## src/rtl/reg_file_writeback_arbiter.sv

```systemverilog
// reg_file_writeback_arbiter
//   Writer-side front end for the register file's single write port. Result
//   sources (0 = ALU, 1 = load, 2 = mul/div) are arbitrated round-robin into
//   registered write_en/write_sel/write_data. A pending-write scoreboard lets
//   issue logic stall on registers that still have results outstanding.
//
// Ports
//   clk                    clock, all logic on posedge
//   rst                    synchronous active-high reset
//   in_src_valid           per-source write request
//   out_src_ready          per-source grant (combinational, one-hot or zero)
//   in_src_sel             per-source destination, source i at [i*SEL_WIDTH +: SEL_WIDTH]
//   in_src_data            per-source data, source i at [i*DATA_WIDTH +: DATA_WIDTH]
//   out_write_en/sel/data  registered register-file write port
//   in_reserve_en/sel      issue stage marks a destination as pending
//   out_pending            scoreboard, bit r set = write to r outstanding
//   out_err_double_reserve sticky: reserve of an already-pending register
//   out_stall_count        (only with OPT_REG_WB_STATS_EN) per-source 32-bit
//                          saturating count of valid && !ready cycles
//
// Optional feature macro: OPT_REG_WB_STATS_EN

module reg_file_writeback_arbiter #(
  parameter int NUM_SRC    = 3,
  parameter int DATA_WIDTH = 32,
  parameter int NUM_REGS   = 16,
  parameter int SEL_WIDTH  = 4
) (
  input  logic                            clk,
  input  logic                            rst,
  input  logic [NUM_SRC-1:0]              in_src_valid,
  output logic [NUM_SRC-1:0]              out_src_ready,
  input  logic [NUM_SRC*SEL_WIDTH-1:0]    in_src_sel,
  input  logic [NUM_SRC*DATA_WIDTH-1:0]   in_src_data,
  output logic                            out_write_en,
  output logic [SEL_WIDTH-1:0]            out_write_sel,
  output logic [DATA_WIDTH-1:0]           out_write_data,
  input  logic                            in_reserve_en,
  input  logic [SEL_WIDTH-1:0]            in_reserve_sel,
  output logic [NUM_REGS-1:0]             out_pending,
  output logic                            out_err_double_reserve
`ifdef OPT_REG_WB_STATS_EN
  ,
  output logic [NUM_SRC*32-1:0]           out_stall_count
`endif
);

  localparam int PTR_W = (NUM_SRC > 1) ? $clog2(NUM_SRC) : 1;

  logic [PTR_W-1:0]      rr_ptr;
  logic                  grant_valid;
  logic [PTR_W-1:0]      grant_idx;
  logic [SEL_WIDTH-1:0]  grant_sel;
  logic [DATA_WIDTH-1:0] grant_data;
  logic                  clr_hit;
  logic                  res_hit;
  logic                  double_res;
  logic [NUM_REGS-1:0]   pending_next;
  int                    idx;

  // Round-robin search starting at rr_ptr. No grants while in reset so a
  // source never believes a transfer happened that the reset then drops.
  always_comb begin
    // NOTE: every variable assigned here gets a default first so no path
    // leaves it unassigned, which would otherwise infer a latch.
    grant_valid = 1'b0;
    grant_idx   = '0;
    idx         = 0;
    if (!rst) begin
      for (int k = 0; k < NUM_SRC; k++) begin
        idx = (int'(rr_ptr) + k) % NUM_SRC;
        if (!grant_valid && in_src_valid[idx]) begin
          grant_valid = 1'b1;
          grant_idx   = PTR_W'(idx);
        end
      end
    end
  end

  assign out_src_ready = grant_valid ? (NUM_SRC'(1) << grant_idx) : '0;
  assign grant_sel     = in_src_sel[int'(grant_idx)*SEL_WIDTH +: SEL_WIDTH];
  assign grant_data    = in_src_data[int'(grant_idx)*DATA_WIDTH +: DATA_WIDTH];

  // Register 0 is hard zero: such writes are consumed but never reach the
  // register file or the scoreboard.
  assign clr_hit = grant_valid && (grant_sel != '0);
  assign res_hit = in_reserve_en && (in_reserve_sel != '0);

  // Clear first, then reserve, so a same-edge reserve wins.
  always_comb begin
    pending_next = out_pending;
    if (clr_hit) pending_next[grant_sel] = 1'b0;
    if (res_hit) pending_next[in_reserve_sel] = 1'b1;
    pending_next[0] = 1'b0;
  end

  // A reserve that collides with the clearing write is a fresh reservation,
  // not a double one.
  assign double_res = res_hit && out_pending[in_reserve_sel]
                      && !(clr_hit && (grant_sel == in_reserve_sel));

  // NOTE: sequential state uses non-blocking assignments so every register
  // samples pre-edge values regardless of statement order.
  always_ff @(posedge clk) begin
    if (rst) begin
      rr_ptr                 <= '0;
      out_write_en           <= 1'b0;
      out_write_sel          <= '0;
      out_write_data         <= '0;
      out_pending            <= '0;
      out_err_double_reserve <= 1'b0;
    end else begin
      out_write_en <= clr_hit;
      out_pending  <= pending_next;
      if (clr_hit) begin
        out_write_sel  <= grant_sel;
        out_write_data <= grant_data;
      end
      if (grant_valid) begin
        rr_ptr <= (grant_idx == PTR_W'(NUM_SRC - 1)) ? '0 : grant_idx + PTR_W'(1);
      end
      if (double_res) out_err_double_reserve <= 1'b1;
    end
  end

`ifdef OPT_REG_WB_STATS_EN
  logic [31:0] stall_cnt [NUM_SRC];

  always_ff @(posedge clk) begin
    if (rst) begin
      for (int i = 0; i < NUM_SRC; i++) stall_cnt[i] <= '0;
    end else begin
      for (int i = 0; i < NUM_SRC; i++) begin
        if (in_src_valid[i] && !out_src_ready[i] && (stall_cnt[i] != 32'hFFFF_FFFF))
          stall_cnt[i] <= stall_cnt[i] + 32'd1;
      end
    end
  end

  for (genvar g = 0; g < NUM_SRC; g++) begin : g_stall_out
    assign out_stall_count[g*32 +: 32] = stall_cnt[g];
  end
`endif

endmodule

```

## config.mk

```make
export PLATFORM = ihp-sg13g2
export DESIGN_NAME = reg_file_writeback_arbiter
export DESIGN_NICKNAME = d
export VERILOG_FILES = /design/src/rtl/reg_file_writeback_arbiter.sv
export SDC_FILE = /design/constraint.sdc
export NUM_CORES = 1
export LEC_CHECK = 0
export ABC_CLOCK_PERIOD_IN_PS = 5750
export BUFFER_PORTS_ARGS = -buffer_cell sg13g2_buf_2
export CORE_MARGIN = 18
export CORE_UTILIZATION = 45
export CTS_BUF_LIST = sg13g2_buf_8
export DETAILED_ROUTE_END_ITERATION = 8
export PLACE_DENSITY = 0.75
export SYNTH_ARGS = -nofsm -noshare
export SYNTH_HDL_FRONTEND = slang
export SYNTH_SLANG_ARGS = --single-unit
```

## constraint.sdc

```tcl
create_clock -name clk -period 5.75 [get_ports clk]
set_clock_uncertainty 0.05 [all_clocks]
set_input_delay 1.15 -clock clk [delete_from_list [all_inputs] [get_ports clk]]
set_output_delay 1.15 -clock clk [all_outputs]
set_load 0.02 [all_outputs]
```

## ihp-sg13g2_excerpts/config.mk

```make
# From ihp-sg13g2/config.mk (excerpt)
# A value set with ?= is a default, which the design's own settings replace.
export DONT_USE_CELLS += \
sg13g2_lgcp_1 \
sg13g2_sighold \
sg13g2_slgcp_1 \
sg13g2_dfrbp_2
export MIN_ROUTING_LAYER    ?= Metal2
export MAX_ROUTING_LAYER    ?= Metal5
```

## ihp-sg13g2_excerpts/tech.lef

```lef
# From ihp-sg13g2/lef/sg13g2_tech.lef (excerpt)
LAYER Metal1
  TYPE ROUTING ;
  DIRECTION HORIZONTAL ;
  PITCH 0.42 ;
  WIDTH 0.16 ;
END Metal1
LAYER Metal2
  TYPE ROUTING ;
  DIRECTION VERTICAL ;
  PITCH 0.48 ;
  WIDTH 0.20 ;
END Metal2
LAYER Metal3
  TYPE ROUTING ;
  DIRECTION HORIZONTAL ;
  PITCH 0.42 ;
  WIDTH 0.20 ;
END Metal3
LAYER Metal4
  TYPE ROUTING ;
  DIRECTION VERTICAL ;
  PITCH 0.48 ;
  WIDTH 0.20 ;
END Metal4
LAYER Metal5
  TYPE ROUTING ;
  DIRECTION HORIZONTAL ;
  PITCH 0.42 ;
  WIDTH 0.20 ;
END Metal5
# From ihp-sg13g2/lef/sg13g2_stdcell.lef (excerpt)
SITE CoreSite
  CLASS CORE ;
  SIZE 0.48 BY 3.78 ;
END CoreSite
```

## ihp-sg13g2_excerpts/setRC.tcl

```tcl
# From ihp-sg13g2/setRC.tcl (excerpt)
# Resistance in kohm and capacitance in pF, per um of wire. Final timing uses extracted values instead.
set_layer_rc -layer Metal2 -resistance 2.53519E-03 -capacitance 1.69121E-04
set_layer_rc -layer Metal3 -resistance 1.54329E-03 -capacitance 1.82832E-04
set_layer_rc -layer Metal4 -resistance 6.31424E-04 -capacitance 1.66454E-04
set_layer_rc -layer Metal5 -resistance 6.84051E-04 -capacitance 8.57431E-05
set_wire_rc -signal -resistance 2.07259E-03 -capacitance 1.73072E-04
set_wire_rc -clock -resistance 2.48603E-03 -capacitance 1.44812E-04
```

## ihp-sg13g2_excerpts/cells.lib

```liberty
/* Excerpt of the cell library that the flow read, with its values unchanged. It holds, for a
   selection of cell families, the type with the most total area after synthesis (run 1). Some cells
   of the worst setup path after layout (run 1) are included. Some of that path's arcs have their
   delay table, with only the index points near the path's slews and loads. Where several tables fit
   an arc's edges, the slowest sets its delay; tables that set no delay on this path are left out.
   Other cells, attributes and tables are omitted. */
/* ihp-sg13g2/lib/sg13g2_stdcell_typ_1p20V_25C.lib */
library (sg13g2_stdcell_typ_1p20V_25C) {
  delay_model : table_lookup;
  capacitive_load_unit (1,pf);
  leakage_power_unit : "1pW";
  time_unit : "1ns";
  voltage_unit : "1V";
  input_threshold_pct_fall : 50;
  input_threshold_pct_rise : 50;
  nom_temperature : 25;
  nom_voltage : 1.2;
  output_threshold_pct_fall : 50;
  output_threshold_pct_rise : 50;
  slew_lower_threshold_pct_fall : 20;
  slew_lower_threshold_pct_rise : 20;
  slew_upper_threshold_pct_fall : 80;
  slew_upper_threshold_pct_rise : 80;
  operating_conditions (sg13g2_stdcell_typ_1p20V_25C) {
    process : 1;
    temperature : 25;
    voltage : 1.2;
  }
  lu_table_template (TIMING_DELAY_7x7ds1) {
    variable_1 : input_net_transition;
    variable_2 : total_output_net_capacitance;
  }
  cell (sg13g2_a21o_1) {
    area : 12.7008;
    pin (X) {
      direction : "output";
      function : "((A1*A2)+B1)";
      max_capacitance : 0.3;
      timing () {
        related_pin : "A2";
        timing_sense : positive_unate;
        timing_type : combinational;
        when : "!B1";
        cell_fall (TIMING_DELAY_7x7ds1) {
          index_1 ("0.0186, 0.0966, 0.174");
          index_2 ("0.001, 0.0234");
          values ( \
            "0.100553, 0.165033", \
            "0.131804, 0.196942", \
            "0.153553, 0.220067" \
          );
        }
      }
    }
    pin (A1) {
      direction : "input";
      capacitance : 0.00271758;
      rise_capacitance : 0.00270998;
      fall_capacitance : 0.00272519;
    }
    pin (A2) {
      direction : "input";
      capacitance : 0.00280734;
      rise_capacitance : 0.00285139;
      fall_capacitance : 0.00276328;
    }
    pin (B1) {
      direction : "input";
      capacitance : 0.00263163;
      rise_capacitance : 0.00269596;
      fall_capacitance : 0.00256731;
    }
  }
  cell (sg13g2_a221oi_1) {
    area : 14.5152;
    pin (Y) {
      direction : "output";
      function : "!((A1*A2)+(B1*B2)+C1)";
      max_capacitance : 0.3;
      timing () {
        related_pin : "B1";
        timing_sense : negative_unate;
        timing_type : combinational;
        when : "(A1 * !A2 * B2 * !C1)";
        cell_rise (TIMING_DELAY_7x7ds1) {
          index_1 ("0.0186, 0.0966");
          index_2 ("0.039, 0.0648");
          values ( \
            "0.433787, 0.660945", \
            "0.464102, 0.691878" \
          );
        }
      }
    }
    pin (A1) {
      direction : "input";
      capacitance : 0.00296655;
      rise_capacitance : 0.00294125;
      fall_capacitance : 0.00299185;
    }
    pin (A2) {
      direction : "input";
      capacitance : 0.00300247;
      rise_capacitance : 0.00305076;
      fall_capacitance : 0.00295419;
    }
    pin (B1) {
      direction : "input";
      capacitance : 0.00292453;
      rise_capacitance : 0.00291621;
      fall_capacitance : 0.00293285;
    }
    pin (B2) {
      direction : "input";
      capacitance : 0.00302059;
      rise_capacitance : 0.00308525;
      fall_capacitance : 0.00295594;
    }
    pin (C1) {
      direction : "input";
      capacitance : 0.0028559;
      rise_capacitance : 0.00293337;
      fall_capacitance : 0.00277843;
    }
  }
  cell (sg13g2_buf_1) {
    area : 7.2576;
    pin (X) {
      direction : "output";
      function : "A";
      max_capacitance : 0.3;
      timing () {
        related_pin : "A";
        timing_sense : positive_unate;
        timing_type : combinational;
        cell_rise (TIMING_DELAY_7x7ds1) {
          index_1 ("0.174, 0.3294, 0.6408");
          index_2 ("0.039, 0.0648, 0.108");
          values ( \
            "0.214343, 0.286279, 0.406452", \
            "0.246186, 0.317797, 0.437829", \
            "0.292117, 0.363637, 0.483223" \
          );
        }
      }
    }
    pin (A) {
      direction : "input";
      capacitance : 0.00226339;
      rise_capacitance : 0.00229273;
      fall_capacitance : 0.00223405;
    }
  }
  cell (sg13g2_buf_2) {
    area : 9.072;
    pin (X) {
      direction : "output";
      function : "A";
      max_capacitance : 0.6;
      timing () {
        related_pin : "A";
        timing_sense : positive_unate;
        timing_type : combinational;
        cell_rise (TIMING_DELAY_7x7ds1) {
          index_1 ("0.0966, 0.174, 0.3294, 0.6408");
          index_2 ("0.001, 0.0468, 0.078");
          values ( \
            "0.0935084, 0.164723, 0.20844", \
            "0.117733, 0.190429, 0.234213", \
            "0.152792, 0.229717, 0.272788", \
            "0.200937, 0.287749, 0.330368" \
          );
        }
        cell_fall (TIMING_DELAY_7x7ds1) {
          index_1 ("0.0186, 0.0966");
          index_2 ("0.001, 0.0468, 0.078");
          values ( \
            "0.0610477, 0.122568, 0.157706", \
            "0.0973287, 0.160149, 0.195372" \
          );
        }
      }
    }
    pin (A) {
      direction : "input";
      capacitance : 0.00261926;
      rise_capacitance : 0.002663;
      fall_capacitance : 0.00257552;
    }
  }
  cell (sg13g2_dfrbpq_1) {
    area : 48.9888;
    cell_leakage_power : 510.516;
    pin (Q) {
      direction : "output";
      function : "IQ";
      max_capacitance : 0.3;
    }
    pin (CLK) {
      direction : "input";
      capacitance : 0.00276968;
      rise_capacitance : 0.00296935;
      fall_capacitance : 0.00253673;
    }
    pin (D) {
      direction : "input";
      capacitance : 0.00141962;
      rise_capacitance : 0.00140953;
      fall_capacitance : 0.00142972;
    }
    pin (RESET_B) {
      direction : "input";
      capacitance : 0.00508666;
      rise_capacitance : 0.00509659;
      fall_capacitance : 0.00507838;
    }
    ff (IQ,IQN) {
      clear : "RESET_B'";
      clocked_on : "CLK";
      next_state : "D";
    }
  }
  cell (sg13g2_mux2_1) {
    area : 18.144;
    cell_leakage_power : 246.339;
    pin (X) {
      direction : "output";
      function : "(!S*A0)+(S*A1)";
      max_capacitance : 0.3;
    }
    pin (A0) {
      direction : "input";
      capacitance : 0.00278055;
      rise_capacitance : 0.00282301;
      fall_capacitance : 0.00273808;
    }
    pin (A1) {
      direction : "input";
      capacitance : 0.00288461;
      rise_capacitance : 0.0029269;
      fall_capacitance : 0.00284232;
    }
    pin (S) {
      direction : "input";
      capacitance : 0.00505031;
      rise_capacitance : 0.00509659;
      fall_capacitance : 0.00500403;
    }
  }
  cell (sg13g2_o21ai_1) {
    area : 9.072;
    cell_leakage_power : 126.64;
    pin (Y) {
      direction : "output";
      function : "!((A1+A2)*B1)";
      max_capacitance : 0.3;
    }
    pin (A1) {
      direction : "input";
      capacitance : 0.00337155;
      rise_capacitance : 0.00346418;
      fall_capacitance : 0.00327892;
    }
    pin (A2) {
      direction : "input";
      capacitance : 0.0033406;
      rise_capacitance : 0.00352754;
      fall_capacitance : 0.00315366;
    }
    pin (B1) {
      direction : "input";
      capacitance : 0.00320963;
      rise_capacitance : 0.00329962;
      fall_capacitance : 0.00311964;
    }
  }
}
```

; ---- Yosys cells after proc, flatten, opt, wreduce, memory -nomap -nowiden
; Cells that the tools add are included.
[totals]
reg_bits = 56
in_bits = 118
out_inout_bits = 57
wordCells = 71
[op_classes]
n_addsub = 3
n_div = 3
n_lt_le_gt_ge = 7
eq_ne = 2
shift = 3
mux = 29
bitwise_logic = 3
reduce_logical = 14
[op_table]
columns = op, n
row1 = less-than comparator 32 x 4 -> 1 bit (second input constant), 3
row2 = variable part select 96 x 8 -> 32 bit, 1
row3 = remainder unit 32 x 3 -> 32 bit (second input constant), 2
row4 = remainder unit 3 x 3 -> 32 bit (second input constant), 1
row5 = two-way mux 16 bit, 2
row6 = bitwise AND 16 bit, 1
row7 = inverter 16 bit, 1
row8 = OR 16 bit, 1
row9 = two-way mux 1 bit, 15
row10 = variable part select 12 x 5 -> 4 bit, 1
row11 = less-than comparator 4 x 5 -> 1 bit (second input constant), 2
row12 = two-way mux 2 bit, 5
row13 = logical AND 1 bit, 9
row14 = demux 1 bit (select 4 bit), 2
row15 = greater-or-equal comparator 4 x 1 -> 1 bit (second input constant), 2
row16 = nonzero test 4 bit, 2
row17 = binary-select mux 1 bit (select 2 bit), 3
row18 = binary-select mux 1 bit (select 4 bit), 1
row19 = equality test 4 bit, 1
row20 = adder 2 x 1 -> 3 bit (second input constant), 1
row21 = adder 2 x 2 -> 3 bit (second input constant), 1
row22 = zero test 1 bit, 3
row23 = two-way mux 3 bit, 1
row24 = << shifter 1 x 2 -> 3 bit (first input constant), 1
row25 = 2 further kinds, 2

; ---- Logic depth before layout (Yosys ltp)
; Gate-level depths: netlist (run 1).
[depth]
ltp_word = 24
depth_mapped = 13
depth_no_buf = 8

; ---- Least setup slack after synthesis (run 1)
; No wires, ideal clock.
[synth_timing]
kind = input to output
from = input in_src_valid[1]
to = output out_src_ready[0]
arrival_ns = 2.143
t_required_ns = 4.550
slack_ns = 2.407
cell_stages = 7
n_path_buf = 3
cell_sequence = buf_2 a21o_1 a21o_1 buf_4 buf_1 inv_1 nor3_1
[synth_via]
elab_chain_len = 15
elab_cells_between_ends = 25
cone_classes = shift (1) / mux (20) / reduce/logical (4)
[synth_rtl]
columns = element, line_no
row1 = from (decl), 31  ; input logic [NUM_SRC-1:0] in_src_valid,
row2 = binary-select mux 1 bit (select 2 bit), 72  ; if (!grant_valid && in_src_valid[idx]) begin
row3 = two-way mux 1 bit (not written as such) (2 in series), 72
row4 = two-way mux 1 bit, 72
row5 = two-way mux 1 bit, 69  ; if (!rst) begin
row6 = zero test 1 bit, 72
row7 = logical AND 1 bit, 72
row8 = two-way mux 1 bit, 72
row9 = two-way mux 1 bit, 69
row10 = zero test 1 bit, 72
row11 = logical AND 1 bit, 72
row12 = two-way mux 2 bit, 72
row13 = two-way mux 2 bit, 69
row14 = << shifter 1 x 2 -> 3 bit, 80  ; assign out_src_ready = grant_valid ? (NUM_SRC'(1) << grant_idx) : '0;
row15 = two-way mux 3 bit (*), 80
row16 = to (decl), 32  ; output logic [NUM_SRC-1:0] out_src_ready,
; Mark *: on every way between the ends. The rest lies on a longest branch, timed or not. The select of a mux whose other input is x is not followed.

; ---- Final worst setup path (run 1)
[layout_timing]
from = input in_src_valid[2]
to = output out_src_ready[1]
; The elaborated chain is that of the path after synthesis.

; ---- Use of the excerpt's cells after synthesis (run 1)
[synth_cells_by_type]
columns = cell, n, area_um2
row1 = dfrbpq_1, 55, 2694.4
row2 = mux2_1, 70, 1270.1
row3 = o21ai_1, 64, 580.6
row4 = buf_1, 17, 123.4
row5 = a21o_1, 7, 88.9
row6 = buf_2, 6, 54.4
row7 = a221oi_1, 3, 43.5
row8 = types not in the excerpt (23), 165, 1661.9
row9 = all cells, 387, 6517.2

; ---- Slew, load and delay along the final worst setup path (run 1)
; Loads are pin plus wire capacitance. Wire resistance can move a delay away from a plain table lookup.
[layout_launch]
kind = input to output
input_arrival_ns = 1.1500
[layout_arcs]
columns = cell, pins, edge_in_out, input_wire_delay_ns, input_transition_ns, fanout, load_cap_pF, arc_delay_ns, out_arrival_ns
row1 = buf_2, A->X, fall->fall, 0.0000, 0.0001, 6, 0.0262, 0.0857, 1.2358
row2 = a21o_1, A2->X, fall->fall, 0.0004, 0.0514, 1, 0.0062, 0.1288, 1.3650
row3 = a221oi_1, B1->Y, fall->rise, 0.0001, 0.0358, 8, 0.0392, 0.4415, 1.8066
row4 = buf_1, A->X, rise->rise, 0.0000, 0.5351, 8, 0.0470, 0.2982, 2.1049
row5 = buf_2, A->X, rise->rise, 0.0007, 0.1978, 1, 0.0246, 0.1608, 2.2663
[layout_capture]
arrival_ns = 2.2666
t_required_ns = 4.5500
slack_ns = 2.2834

==> impl_results.md, run 1 <==
- Max Clk Rate: 288.5 MHz
- Final worst slack: 2283 ps
- Synth Instances: 387
- DP Worst Slack: 2238 ps
- ANT nets after route: 0
- RSZ-0062 raised after global routing: false
- Critical path type: in2out
- Post-Route WL: 16110 µm
- Worst-Skew Late Latency: 180 ps
- Max clock buf depth: 2
- Post-cts gate resize count: 0
- Congestion Overflow GR: 0
- Netlist cell types: 30
- Routed wire per std cell: 25.81 µm
- N_diodes: 0
- Hold Vio Cnt, Final: 0
- CTS Sinks: 55
- Startpoint types: input pin
- Seq/Total Area, Yosys: 41.34%
- Net count, final: 743
- Minimum clock period: 3467 ps
- Core Box Area: 14060 µm²
- Leakage: 393.1 nW
- Vias: 3350
- First-pass GRT wire length: 24220 µm
- Arrival time of the worst setup path: 2270 ps
- Die Ht: 156.3 µm
- Initial core utilization: 46.35%
- Setup TNS: 0 ps
- Detailed placer's ending HPWL: 13820 µm
- Crit path max fanout: 8
- DRC violations left: 0
- Vias/cell: 5.369
- GPL Wtd Cong: 0.6052
- Max-fanout violation count: 0
- I/O Buffers: 173
- H-tree levels: 3
- Number of antenna violations at the first check in global routing: 0
- Worst setup EP type: output pin
- Tap cells: 0
- Yosys warnings: 1
- Layout cell share with drive strength beyond 1: 29.65%
- Setup Viol. Count Final: 0
- Max-Cap Viols: 0
- Total power draw: 0.9532 mW
- Root Driver: buf_8
- Status: complete, no violations
- Slew Limit Headroom: 78.66%
- Layout area overhead: 31.15%
- Most used DFF post-synth: dfrbpq_1
- DRT Pass-1 Iters: 4
- Hold WC Path Type: reg2reg
- CP required: 4550 ps
- Post-CTS Setup Bufs: 0
- Hold buffers post-CTS: 0
- # rows: 31
- Clock-pin slew on the worst setup and hold paths: 30 ps
- VDD IR max: 2840 µV
- Vias in the first global route: 3575
- CTS tree: done
- Yosys reg bits: 55
- DIE WIDTH: 156.3 µm
- Number of buffers inserted during clock tree synthesis: 9
- Syn_area_per_cell: 16.84 µm²
- Die Area: 24440 µm²
- Pwr dens: 111.5 nW/µm²
- I/O pins: 175
- Pin count of the biggest net entering global routing: 9
- Worst Tran Pin Value: 535.1 ps
- Iter 0 DRT Violations: 196
- Slew Viols, Final: 0
- Synth Cell Area: 6517 µm²
- GRT Total Usage: 8.893%
- Tcrit/Tclk final: 60.29%
critical path, stage by stage:
cell      delay [ps]
buf_2             90
a21o_1           130
a221oi_1         440
buf_1            300
buf_2            160
kinds of logic (layout without fill, tap and decap cells):
| logic type | count (synthesis) | in the layout | synth area share (%) |
|---|---|---|---|
| xor+xnor | 4 | 4 | 0.8909 |
| simple gates | 133 | 133 | 17.32 |
| other cells | 2 | 56 | 0.2227 |
| mux | 74 | 74 | 21.83 |
| flops | 55 | 55 | 41.34 |
| buf+inv | 37 | 220 | 6.264 |
| compound gates | 82 | 82 | 12.14 |
path summary, 6_finish.rpt:
kind,slack (ps),end,from,depth (start not counted)
worst max-delay path,2280,out_src_ready[1],in_src_valid[2],5
worst min-delay path,250,out_write_data[3],out_write_data[3],2
worst max register to register,3210,out_write_data[14],rr_ptr[1],12
worst min register to register,250,out_write_data[3],out_write_data[3],2
Yosys cell counts, drive strengths merged, types with 4 or more instances:
| master | number | share of area, % |
|---|---|---|
| nand2 | 49 | 5.5 |
| nor2 | 11 | 1.3 |
| a21o | 7 | 1.4 |
| nand2b | 40 | 5.6 |
| inv | 5 | 0.42 |
| nor2b | 19 | 2.6 |
| buf | 32 | 5.8 |
| mux4 | 4 | 2.3 |
| mux2 | 70 | 19 |
| dfrbpq | 55 | 41 |
| o21ai | 64 | 8.9 |
| a21oi | 5 | 0.70 |
flip-flops by register name (all words and copies together) (netlist names):
signal	count
out_pending	15
out_write_en	1
out_err_double_reserve	1
rr_ptr	2
out_write_sel	4
out_write_data	32
metal layers:
metal   wire length, µm  share of wire (%)  up-vias  GRT usage, %
Metal1                -                  -     1793             -
Metal2             8176                 51     1502         21.32
Metal3             7619                 47       55         14.89
Metal4              309                1.9        0       0.05635
Metal5                0                  0        -             0
final cells by class:
type | instances | area [µm²]
Fill cell | 770 | 5514
Multi-Input combinational cell | 293 | 3400
Sequential cell | 55 | 2694
Timing Repair Buffer | 205 | 1802
Tie cell | 56 | 406.4
Clock buffer | 9 | 212.3
Inverter | 5 | 27.22
Clock inverter | 1 | 5.443
where the power goes:
part | switching (mW) | total [mW] | internal, mW
Combinational | 0.0923 | 0.182 | 0.0893
Clock | 0.0880 | 0.204 | 0.116
Sequential | 0.0112 | 0.567 | 0.556
placed cells by master, fill, tap and decap left out, drive strengths merged, types with 4 or more instances in the layout:
| master | synthesis | final |
|---|---|---|
| a21oi | 5 | 5 |
| nor2b | 19 | 19 |
| dfrbpq | 55 | 55 |
| mux2 | 70 | 70 |
| mux4 | 4 | 4 |
| nand2b | 40 | 40 |
| nand2 | 49 | 49 |
| o21ai | 64 | 64 |
| tiehi | 1 | 55 |
| inv | 5 | 6 |
| a21o | 7 | 7 |
| nor2 | 11 | 11 |
| buf | 32 | 214 |
stage by stage:
stage / cell area (µm²) / cells / utilization (%) / hold WS [ps]
after CTS: 8548 / 624 / 60.79 / 249.1
final: 8548 / 624 / 60.79 / 246.9
after floorplan: 6909 / 441 / - / 285.0
after detailed placement: 8330 / 614 / 59.24 / 240.0
after global placement: 8330 / 614 / 59.24 / 238.2
after global routing: 8548 / 624 / 60.79 / 266.4
Power figures use the tool's default switching activity.
==> inputs of run 2 (changes only) <==
--- a/config.mk
+++ b/config.mk
@@ -5,7 +5,7 @@
 export SDC_FILE = /design/constraint.sdc
 export NUM_CORES = 1
 export LEC_CHECK = 0
-export ABC_CLOCK_PERIOD_IN_PS = 5750
+export ABC_CLOCK_PERIOD_IN_PS = 3400
 export BUFFER_PORTS_ARGS = -buffer_cell sg13g2_buf_2
 export CORE_MARGIN = 18
 export CORE_UTILIZATION = 45
==> constraint.sdc (replaced) <==
create_clock -name clk -period 3.4 [get_ports clk]
set_clock_uncertainty 0.05 [all_clocks]
set_input_delay 0.68 -clock clk [delete_from_list [all_inputs] [get_ports clk]]
set_output_delay 0.68 -clock clk [all_outputs]
set_load 0.02 [all_outputs]
==> impl_results.md, run 2 (synthesis gave the netlist of run 1 again) <==
- Commonest non-fill, non-tap cell in the layout: buf_2
- Reg-to-Reg Start: rr_ptr[1]
- GRT Total Usage: 8.569%
- Biggest regs: out_write_data (32), out_pending (15), out_write_sel (4)
- Most frequent cells in the layout: 173 x buf_2, 70 x mux2_1, 64 x o21ai_1
- Pwr dens: 189.2 nW/µm²
- CTS Sinks: 55
- Die Ht: 156.3 µm
- Layout cell share with drive strength beyond 1: 29.70%
- Number of antenna violations at the first check in global routing: 0
- Max Clk Rate: 356.7 MHz
- Max-fanout violation count: 0
- H-tree levels: 3
- Setup Viol. Count Final: 0
- Tap cells: 0
- Vias in the first global route: 3518
- Max clock buf depth: 2
- Minimum clock period: 2804 ps
- Register area: 2694 µm²
- DRC violations left: 0
- Vias: 3347
- Worst-Skew Late Latency: 180 ps
- Tcrit/Tclk final: 82.47%
- Worst setup EP type: flip-flop
- Worst Tran Pin Value: 532.7 ps
- CTS tree: done
- CP required: 3400 ps
- Pin count of the biggest net entering global routing: 9
- Layout area overhead: 31.04%
- # rows: 31
- Number of buffers inserted during clock tree synthesis: 9
- VDD IR max: 4663 µV
- Post-cts gate resize count: 0
- Core Box Area: 14060 µm²
- Clock-pin slew on the worst setup and hold paths: 30 ps
- GPL Wtd Cong: 0.5964
- Status: complete, no violations
- Iter 0 DRT Violations: 206
- Worst Hold Launch: out_write_data[4]
- Fin area: 8540 µm²
- Leakage: 393.0 nW
- Largest register by flop count: out_write_data
- Metal4 routed WL: 265 µm
- Critical path type: in2reg
- Setup TNS: 0 ps
- Placed Area: 8323 µm²
- Wl on Metal2: 7895 µm
- DIE WIDTH: 156.3 µm
- First-pass GRT wire length: 23570 µm
- Metal3 WL: 7728 µm
- I/O Buffers: 173
- Hold Vio Cnt, Final: 0
- Net count, final: 742
- Slew Viols, Final: 0
- Arrival time of the worst setup path: 2800 ps
- Vias/cell: 5.372
- Startpoint types: input pin
- Max-Cap Viols: 0
- Root Driver: buf_8
- N_diodes: 0
- I/O pins: 175
- Congestion Overflow GR: 0
- Die Area: 24440 µm²
- ANT nets after route: 0
- Multi-input logic area: 3400 µm²
- Hold WC Path Type: reg2reg
- RSZ-0062 raised after global routing: false
- Filler instances: 781
- Slew Limit Headroom: 78.76%
- Routed wire per std cell: 25.50 µm
- Post-CTS Setup Bufs: 0
- Crit path launch: in_src_valid[2]
- Initial core utilization: 46.35%
- DRT Pass-1 Iters: 4
- Hold buffers post-CTS: 0
- Detailed placer's ending HPWL: 13480 µm
- Number of flip-flops under the largest register name: 32
- Crit path max fanout: 8
- Post-Route WL: 15890 µm
[run 2: cell types whose count changed in the layout (fill, tap and decap cells not counted)]
| cell | previous run | this run |
|---|---|---|
| buf_1 | 32 | 31 |
[run 2: through the flow]
stage / total power, mW / std cells / hold WS [ps] / setup WS, ps / utilization (%)
after floorplan: 1.162 / 441 / 285.0 / 996.6 / -
after global placement: 1.266 / 613 / 238.0 / 592.0 / 59.19
after detailed placement: 1.273 / 613 / 241.1 / 484.1 / 59.19
after CTS: 1.624 / 623 / 251.1 / 670.3 / 60.74
after global routing: 1.676 / 623 / 258.5 / 497.3 / 60.74
final: 1.616 / 623 / 247.8 / 596.2 / 60.74
[run 2: layout make-up]
cell class	instances	area share [%]
multi-input combinational	293	39.81
sequential	55	31.55
timing repair buffer	204	21.01
tie	56	4.759
clock buffer	9	2.486
inverter	5	0.3187
clock inverter	1	0.06373
[run 2: final timing paths]
| path | slack, ps | to | depth (start not counted) |
|---|---|---|---|
| worst max register to register | 940 | out_write_data[10] | 10 |
| worst min register to register | 250 | out_write_data[4] | 2 |
| worst max-delay path | 600 | out_write_data[10] | 11 |
| worst min-delay path | 250 | out_write_data[4] | 2 |
[run 2: critical path, stage by stage]
cell,delay [ps]
buf_2,90
a21o_1,120
a221oi_1,440
buf_1,290
buf_1,210
buf_1,240
buf_1,290
mux2_1,230
mux2_1,120
nand2_1,50
o21ai_1,50
[run 2: per-layer routing]
metal / share of wire (%) / global-route usage (%) / vias to the layer above
Metal3: 49 / 14.61 / 60
Metal2: 50 / 20.19 / 1499
Metal5: 0 / 0 / -
Metal4: 1.7 / 0.05635 / 0
Metal1: - / - / 1788
[run 2: power by group]
part	switching (mW)	internal, mW
Clock	0.153	0.196
Combinational	0.156	0.151
Sequential	0.0195	0.941
Total	0.328	1.29
